==> src/rtl/bfloat16_div.sv <==
// ---------------------------------------------------------------------------
// bfloat16_div
//   Sequential bfloat16 divider, quotient = a / b. The mantissa quotient is
//   built by restoring division, one bit per clock. Number conventions match
//   the companion multiplier:
//     - the hidden bit is always 1 for nonzero operands;
//     - there are no subnormals;
//     - rounding is round-half-up.
//
// Ports
//   clk        rising-edge clock
//   rst        synchronous, active-high reset
//   in_valid   operands a, b presented
//   in_ready   divider can accept (high only while idle)
//   a, b       dividend / divisor, bfloat16
//   out_valid  quotient valid, held until out_ready
//   out_ready  downstream accepts quotient
//   quotient   registered bfloat16 result, stable while out_valid
// ---------------------------------------------------------------------------
module bfloat16_div (
  input  logic        clk,
  input  logic        rst,
  input  logic        in_valid,
  output logic        in_ready,
  input  logic [15:0] a,
  input  logic [15:0] b,
  output logic        out_valid,
  input  logic        out_ready,
  output logic [15:0] quotient
);

  typedef enum logic [1:0] {S_IDLE, S_DIV, S_NORM, S_DONE} state_t;

  state_t      state_q;
  logic [3:0]  cnt_q;
  logic [9:0]  q_q;
  logic [8:0]  r_q;
  logic [7:0]  mb_q;
  logic [7:0]  ea_q;
  logic [7:0]  eb_q;
  logic        sign_q;
  logic        out_valid_q;
  logic [15:0] quotient_q;

  logic [16:0] spec_d;
  logic [15:0] norm_d;
  logic        r_ge;
  logic [8:0]  r_sub;
  logic [8:0]  r_d;
  logic [9:0]  q_d;

  // Special-case decode.
  //   Bit 16 flags a special result; bits 15:0 carry that result.
  //   The priority order matters:
  //     - 0/0 gives zero;
  //     - inf/0 gives inf.
  function automatic logic [16:0] classify_special(input logic [15:0] op_a,
                                                   input logic [15:0] op_b);
    logic        s;
    logic        a_zero;
    logic        b_zero;
    logic        a_inf;
    logic        b_inf;
    logic [16:0] res;
    s      = op_a[15] ^ op_b[15];
    a_zero = (op_a[14:0] == 15'd0);
    b_zero = (op_b[14:0] == 15'd0);
    a_inf  = (op_a[14:7] == 8'hFF);
    b_inf  = (op_b[14:7] == 8'hFF);
    if (a_zero)      res = {1'b1, 16'h0000};
    else if (b_zero) res = {1'b1, s, 8'hFF, 7'h00};
    else if (a_inf)  res = {1'b1, s, 8'hFF, 7'h00};
    else if (b_inf)  res = {1'b1, 16'h0000};
    else             res = {1'b0, 16'h0000};
    return res;
  endfunction

  // Normalise the 10-bit quotient, then round half-up and saturate.
  //   The quotient lies in (0.5, 2).
  //     - q[9] == 1: q[9] is the leading one.
  //     - q[9] == 0: q[8] is the leading one, so the exponent drops by one.
  //   The biased exponent is evaluated as a 10-bit signed value, so that
  //   both overflow and underflow are visible.
  function automatic logic [15:0] normalize_round(input logic       s,
                                                  input logic [7:0] ea,
                                                  input logic [7:0] eb,
                                                  input logic [9:0] q);
    logic [6:0]        mant;
    logic              rnd;
    logic              adj;
    logic [7:0]        mant_sum;
    logic signed [9:0] e;
    logic [15:0]       res;
    if (q[9]) begin
      mant = q[8:2];
      rnd  = q[1];
      adj  = 1'b0;
    end else begin
      mant = q[7:1];
      rnd  = q[0];
      adj  = 1'b1;
    end
    // A carry out of the mantissa leaves mant_sum[6:0] == 0 and bumps the exponent.
    mant_sum = {1'b0, mant} + {7'd0, rnd};
    e = $signed({2'b00, ea}) - $signed({2'b00, eb}) + 10'sd127
        - $signed({9'd0, adj}) + $signed({9'd0, mant_sum[7]});
    if (e >= 10'sd255)    res = {s, 8'hFF, 7'h00};
    else if (e <= 10'sd0) res = 16'h0000;
    else                  res = {s, e[7:0], mant_sum[6:0]};
    return res;
  endfunction

  // One restoring step. r < mb after a subtraction, so the shift cannot overflow.
  always_comb begin
    r_ge        = (r_q >= {1'b0, mb_q});
    r_sub       = r_ge ? (r_q - {1'b0, mb_q}) : r_q;
    r_d         = r_sub << 1;
    q_d         = q_q;
    q_d[cnt_q]  = r_ge;
    spec_d      = classify_special(a, b);
    norm_d      = normalize_round(sign_q, ea_q, eb_q, q_q);
  end

  always_ff @(posedge clk) begin
    if (rst) begin
      state_q     <= S_IDLE;
      cnt_q       <= 4'd0;
      q_q         <= 10'd0;
      r_q         <= 9'd0;
      mb_q        <= 8'd0;
      ea_q        <= 8'd0;
      eb_q        <= 8'd0;
      sign_q      <= 1'b0;
      out_valid_q <= 1'b0;
      quotient_q  <= 16'h0000;
    end else begin
      case (state_q)
        // Accept: specials finish immediately; everything else starts dividing.
        S_IDLE: begin
          if (in_valid) begin
            if (spec_d[16]) begin
              quotient_q  <= spec_d[15:0];
              out_valid_q <= 1'b1;
              state_q     <= S_DONE;
            end else begin
              sign_q  <= a[15] ^ b[15];
              ea_q    <= a[14:7];
              eb_q    <= b[14:7];
              mb_q    <= {1'b1, b[6:0]};
              r_q     <= {2'b01, a[6:0]};
              q_q     <= 10'd0;
              cnt_q   <= 4'd9;
              state_q <= S_DIV;
            end
          end
        end
        // Mantissa division: quotient bits 9 down to 0.
        S_DIV: begin
          q_q <= q_d;
          r_q <= r_d;
          if (cnt_q == 4'd0) state_q <= S_NORM;
          else               cnt_q   <= cnt_q - 4'd1;
        end
        // Normalise, round and pack into the output register.
        S_NORM: begin
          quotient_q  <= norm_d;
          out_valid_q <= 1'b1;
          state_q     <= S_DONE;
        end
        // Hold the result until the downstream stage takes it.
        S_DONE: begin
          if (out_ready) begin
            out_valid_q <= 1'b0;
            state_q     <= S_IDLE;
          end
        end
        default: state_q <= S_IDLE;
      endcase
    end
  end

  assign in_ready  = (state_q == S_IDLE);
  assign out_valid = out_valid_q;
  assign quotient  = quotient_q;

endmodule
==> config.mk <==
export PLATFORM = asap7
export DESIGN_NAME = bfloat16_div
export DESIGN_NICKNAME = d
export VERILOG_FILES = /design/src/rtl/bfloat16_div.sv
export SDC_FILE = /design/constraint.sdc
export NUM_CORES = 1
export LEC_CHECK = 0
export BUFFER_PORTS_ARGS = -buffer_cell BUFx2_ASAP7_75t_R
export CAP_MARGIN = 10
export CORE_UTILIZATION = 64
export CORNER = TC
export CTS_CLUSTER_DIAMETER = 20
export DETAILED_ROUTE_END_ITERATION = 6
export PLACE_DENSITY = 0.9
export RECOVER_POWER = 50
export SLEW_MARGIN = 20
export SYNTH_ARGS = -nofsm -noshare
export SYNTH_HDL_FRONTEND = slang
export SYNTH_SLANG_ARGS = --single-unit
==> constraint.sdc <==
# times in ps, capacitances in fF
create_clock -name clk -period 830 [get_ports clk]
set_input_delay 83 -clock clk [delete_from_list [all_inputs] [get_ports clk]]
set_output_delay 83 -clock clk [all_outputs]
set_load 1 [all_outputs]
# Word-level counts from Yosys, hierarchy flattened

Index checks and enable logic that the tools add are counted.

Add/subtract/negate cells: 7
Order comparisons: 5
Eq/ne operators: 11
Multiplexer cells: 35
Bitwise gates (word level): 2
Reductions and logical operators: 14

Operators with widths:

| kind                   | count |
|---|---|
| $mux W17               | 4 |
| $mux W16               | 4 |
| $pmux W16 S2           | 1 |
| $logic_not A15 Y1      | 2 |
| $mux W10               | 2 |
| $pmux W10 S2           | 1 |
| $mux W9                | 2 |
| $pmux W9 S2            | 1 |
| $eq A8 B8 Y1 const B   | 2 |
| $mux W4                | 3 |
| $reduce_and A3 Y1      | 4 |
| $add A10 B2 Y10        | 1 |
| $add A9 B8 Y10 const B | 1 |
| $bwmux W10             | 1 |
| $ge A10 B9 Y1 const B  | 1 |
| $le A10 B1 Y1 const B  | 1 |
| $ne A2 B2 Y1 const B   | 5 |
| $sub A10 B2 Y10        | 1 |
| $ge A9 B8 Y1           | 1 |
| $sub A8 B8 Y9          | 1 |
| $add A7 B1 Y8          | 1 |
| $mux W2                | 4 |
| $mux W8                | 1 |
| $pmux W2 S4            | 1 |
| 20 further kinds       | 28 |

Register bits after elaboration: 67
Bits of input ports: 36
Output and inout port bits: 18

# Logic depth before layout (Yosys ltp)

Depth in word-level cells: 8
Gate-level depth with buffers: 18

# Worst setup path before layout

No wires, ideal clock.

Path kind: flip-flop to flip-flop
Start point: reg q_q[9]
End point: reg quotient_q[0] (netlist: quotient[0])
Arrival: 570.7 ps
Required time: 809.4 ps
Setup slack: 238.7 ps
Stages on the path, launching flop included: 19
Path buffers: 2
Cell sequence: DFFHQNx1 BUFx2 AND2x2 AO21x1 OR4x1 OR2x2 OR2x2 OR3x1 FAx1 INVx1 NAND2x1 NOR2x1 AND3x1 AND2x2 AO22x1 AND5x1 OR5x1 BUFx3 OAI22x1

Longest elaborated chain between the ends: 7

Ends and longest elaborated chain:

| what                                             | line     | RTL |
|---|---|---|
| start, declared                                  | 36       | `logic [9:0] q_q;` |
| start signal, assigned                           | 159      | `q_q <= q_d;` |
| $mux W1 or $mux W7 (tied branches)               | 94       | `if (q[9]) begin` |
| $sub A10 B2 Y10 or $add A7 B1 Y8 (tied branches) | 106, 104 |  |
| $add A10 B2 Y10                                  | 106      | `- $signed({9'd0, adj}) + $signed({9'd0, mant_sum[7]});` |
| $le A10 B1 Y1                                    | 108      | `else if (e <= 10'sd0) res = 16'h0000;` |
| $mux W16                                         | 108      |  |
| $mux W16 (*)                                     | 107      | `if (e >= 10'sd255) res = {s, 8'hFF, 7'h00};` |
| $pmux W16 S2 (*)                                 | 137      | `case (state_q)` |
| end signal, assigned                             | 142      | `quotient_q <= spec_d[15:0];` |
| end signal, assigned                             | 166      | `quotient_q <= norm_d;` |
| end, declared                                    | 43       | `logic [15:0] quotient_q;` |

Mark *: on every way between the ends. The rest lies on a longest branch, timed or not.
A chain may end at the register's enable or synchronous reset.

# Worst setup path in the final report

Ends and elaborated chain as after synthesis.

==> impl_metrics.yaml <==
run_status:
  status: "finished, final reports clean"
drt:
  wl_um: 1230
  wl_per_cell_um: 1.96
  drc_errors: 0
  drt_iter0_markers: 100
  dr_total_vias: 4775
  drtPass1Iterations: 4
  drtAntennaViolNets: 0
  viasPerCell: 7.57
clocking:
  cts.sink_count: 67
  cts_buffer_depth: 2
  cts_buffers: 9
  clkTransAtPathRegs_ps: 40
  cts_tree: "done"
  clkLatencyLatePin_ps: 66
  ctsHoldBuffers: 0
  postCtsSetupBuffers: 0
  cts_root_buffer: "BUFx2"
  cts-resized-gates: 0
  h-tree-depth: 3
grt:
  use_m2_pct: 22.8
  top_usage_layer: "M2"
  overflow: 0
  grt_pass1_wl_um: 2040
  gr-usage-all-layers_pct: 10.4
  use_m3_pct: 21.6
  grt_max_degree: 38
  first_global_vias: 4497
  m4_usage_pct: 3.01
worst_setup_path:
  cp_top_family: "simple AND/OR/NAND/NOR gates"
  crit_buf_inv: 2
  critical_path.max_fanout: 11
  arrival_ps: 719
  crit_slowest_cell: "DFFHQNx1"
  end_kind: "flip-flop"
  critical_path_required_ps: 878
  worstPathCellList: "INVx1 > AO21x1 > OR4x1 > OR2x2 > OR2x2 > OR3x1 > FAx1 > INVx1 > NAND2x1 > NOR2x1 > AND3x1 > AND2x2 > AO22x1 > AND5x1 > OR5x1 > OAI22x1"
  critPathKind: "flip-flop to flip-flop"
  slowest_delay_ps: 89
  critPathLaunchType: "flip-flop"
cells_and_area:
  fillCellCount: 501
  synthToLayoutAreaGrowth_pct: 8.09
  antenna_cells: 0
  drive_gt1_share_pct: 34.7
  final_area_um2: 69.7
  final_cell_mix: "INVx1, DFFHQNx1, BUFx2, AO21x1, NAND2x1"
  finalNetCount: 596
  finalNonFillerCells: 631
  final_util_pct: 71.8
timing:
  min_period_over_period_pct: 80.8
  rsz0062_at_grt: "false"
  final_hold_viol_count: 0
  max_slew_margin_pct: 22.2
  setup_tns_ps: 0
  worst_pin_slew_ps: 249
  timing.final.crit_period_ps: 671
  setup_viol: 0
  clock_skew_ps: 6.48
  fmax_mhz: 1490
  slew_viol_final: 0
yosys:
  yosys_warnings: 1
  ys_seq_area_share_pct: 30.3
  synth_fp_nets: 558
  postSynthCellCount: 516
  syn_area_um2: 64.5
  synth_area_per_cell_um2: 0.125
  yosys_register_bits: 67
  synth_cell_types: 41
run:
  cap_viol_max_count: 0
place:
  place_area_um2: 68.2
  place_congestion: 0.540
  place_hpwl_um: 946
  portBuffers: 53
  placed_cells_incl_taps: 613
power:
  ir_drop_mv: 1.59
  power.total_uw: 333
  power_density_nw_per_um2: 4780
  leakagePower_uw: 0.0567
floorplan:
  die_h_um: 12.0
  io_pins: 54
  die_w_um: 12.0
  core-area_um2: 97.1
  die-area_um2: 145
  rows: 36
  floorplan.initialDensity_pct: 66.4
hold_path:
  hold_path_class: "input pin to flip-flop"
==> report_power, final <==
group          switching, µW  leakage, µW  internal, µW  total [µW]
clock network           38.0      0.00154          21.1        59.1
registers               11.5       0.0150           110         122
logic                   79.3       0.0402          72.9         152
total                    129       0.0567           204         333
==> worst register-to-register path, stage by stage (launching register included) <==
cell	delay [ps]
DFFHQNx1	89
INVx1	52
AO21x1	37
OR4x1	48
OR2x2	32
OR2x2	30
OR3x1	38
FAx1	34
INVx1	21
NAND2x1	23
NOR2x1	28
AND3x1	27
AND2x2	28
AO22x1	29
AND5x1	26
OR5x1	80
OAI22x1	31
==> synth_stat cells (all sizes together) <==
| cell | n | area [µm²] |
|---|---|---|
| AND3 | 14 | 1.22 |
| OA211 | 32 | 3.73 |
| OR3 | 15 | 1.31 |
| OR2 | 8 | 0.700 |
| MAJ | 12 | 1.57 |
| OR5 | 4 | 0.467 |
| OA22 | 4 | 0.583 |
| OAI22 | 13 | 1.90 |
| NOR2 | 7 | 0.612 |
| AO211 | 1 | 0.233 |
| AO22 | 3 | 0.394 |
| AO221 | 8 | 1.17 |
| AO32 | 3 | 0.350 |
| AOI221 | 2 | 0.408 |
| NAND3 | 2 | 0.321 |
| AOI22 | 5 | 0.729 |
| XNOR2 | 23 | 3.72 |
| OR4 | 11 | 1.14 |
| INV | 68 | 3.00 |
| FA | 6 | 1.22 |
| AND2 | 23 | 2.01 |
| OAI21 | 7 | 0.816 |
| NAND2 | 49 | 4.40 |
| OA21 | 14 | 1.43 |
| AO31 | 1 | 0.233 |
| AOI211 | 5 | 0.875 |
| NOR3 | 3 | 0.481 |
| XOR2 | 2 | 0.321 |
| AND4 | 7 | 0.714 |
| OA31 | 1 | 0.219 |
| AND5 | 2 | 0.233 |
| AOI21 | 14 | 1.63 |
| AO21 | 52 | 4.55 |
| BUF | 28 | 2.27 |
| DFFHQN | 67 | 19.5 |
==> routing by layer <==
layer | routed length (µm) | vias up
M6 | 0 | 0
M4 | 150 | 32
M2 | 426 | 2534
M1 | - | 1872
M7 | 0 | -
M5 | 29 | 0
M3 | 628 | 337
==> final timing paths <==
path,slack (ps),to,cells past startpoint,startpoint
worst max-delay path,159,quotient[0],16,q_q[9]
worst min-delay path,35,r_q[3],3,a[3]
worst max register to register,159,quotient[0],16,q_q[9]
worst min register to register,52,quotient[4],1,quotient[4]
==> layout make-up <==
class                      instances  area [µm²]  share of cell area (%)
timing repair buffer              55        4.01                    5.75
sequential                        67        19.5                    28.0
multi-input combinational        353        39.7                    56.9
tap                               72        2.10                    3.01
inverter                          68        2.99                    4.29
clock inverter                     5       0.423                   0.606
clock buffer                      11       0.977                    1.40
==> per-stage QoR <==
stage | hold slack, ps | setup slack [ps]
2_1_floorplan | 50.7 | 239
3_3_place_gp | 52.1 | 184
3_5_place_dp | 53.0 | 173
4_1_cts | 33.3 | 160
5_1_grt | 28.8 | 135
6_report | 35.1 | 159
==> state kept, by name, indices dropped and copies added, names as in the netlist <==
signal     flops
r_q            9
eb_q           8
state_q        2
q_q           10
mb_q           8
ea_q           8
out_valid      1
sign_q         1
quotient      16
cnt_q          4
==> cell families after synthesis <==
kind of cell / synth area share [%]
compound gates: 29.8
buf+inv: 8.18
xor+xnor: 6.26
flops: 30.3
fa+ha+maj: 4.34
simple gates: 21.1
No activity file was read; power rests on OpenSTA's default activity.
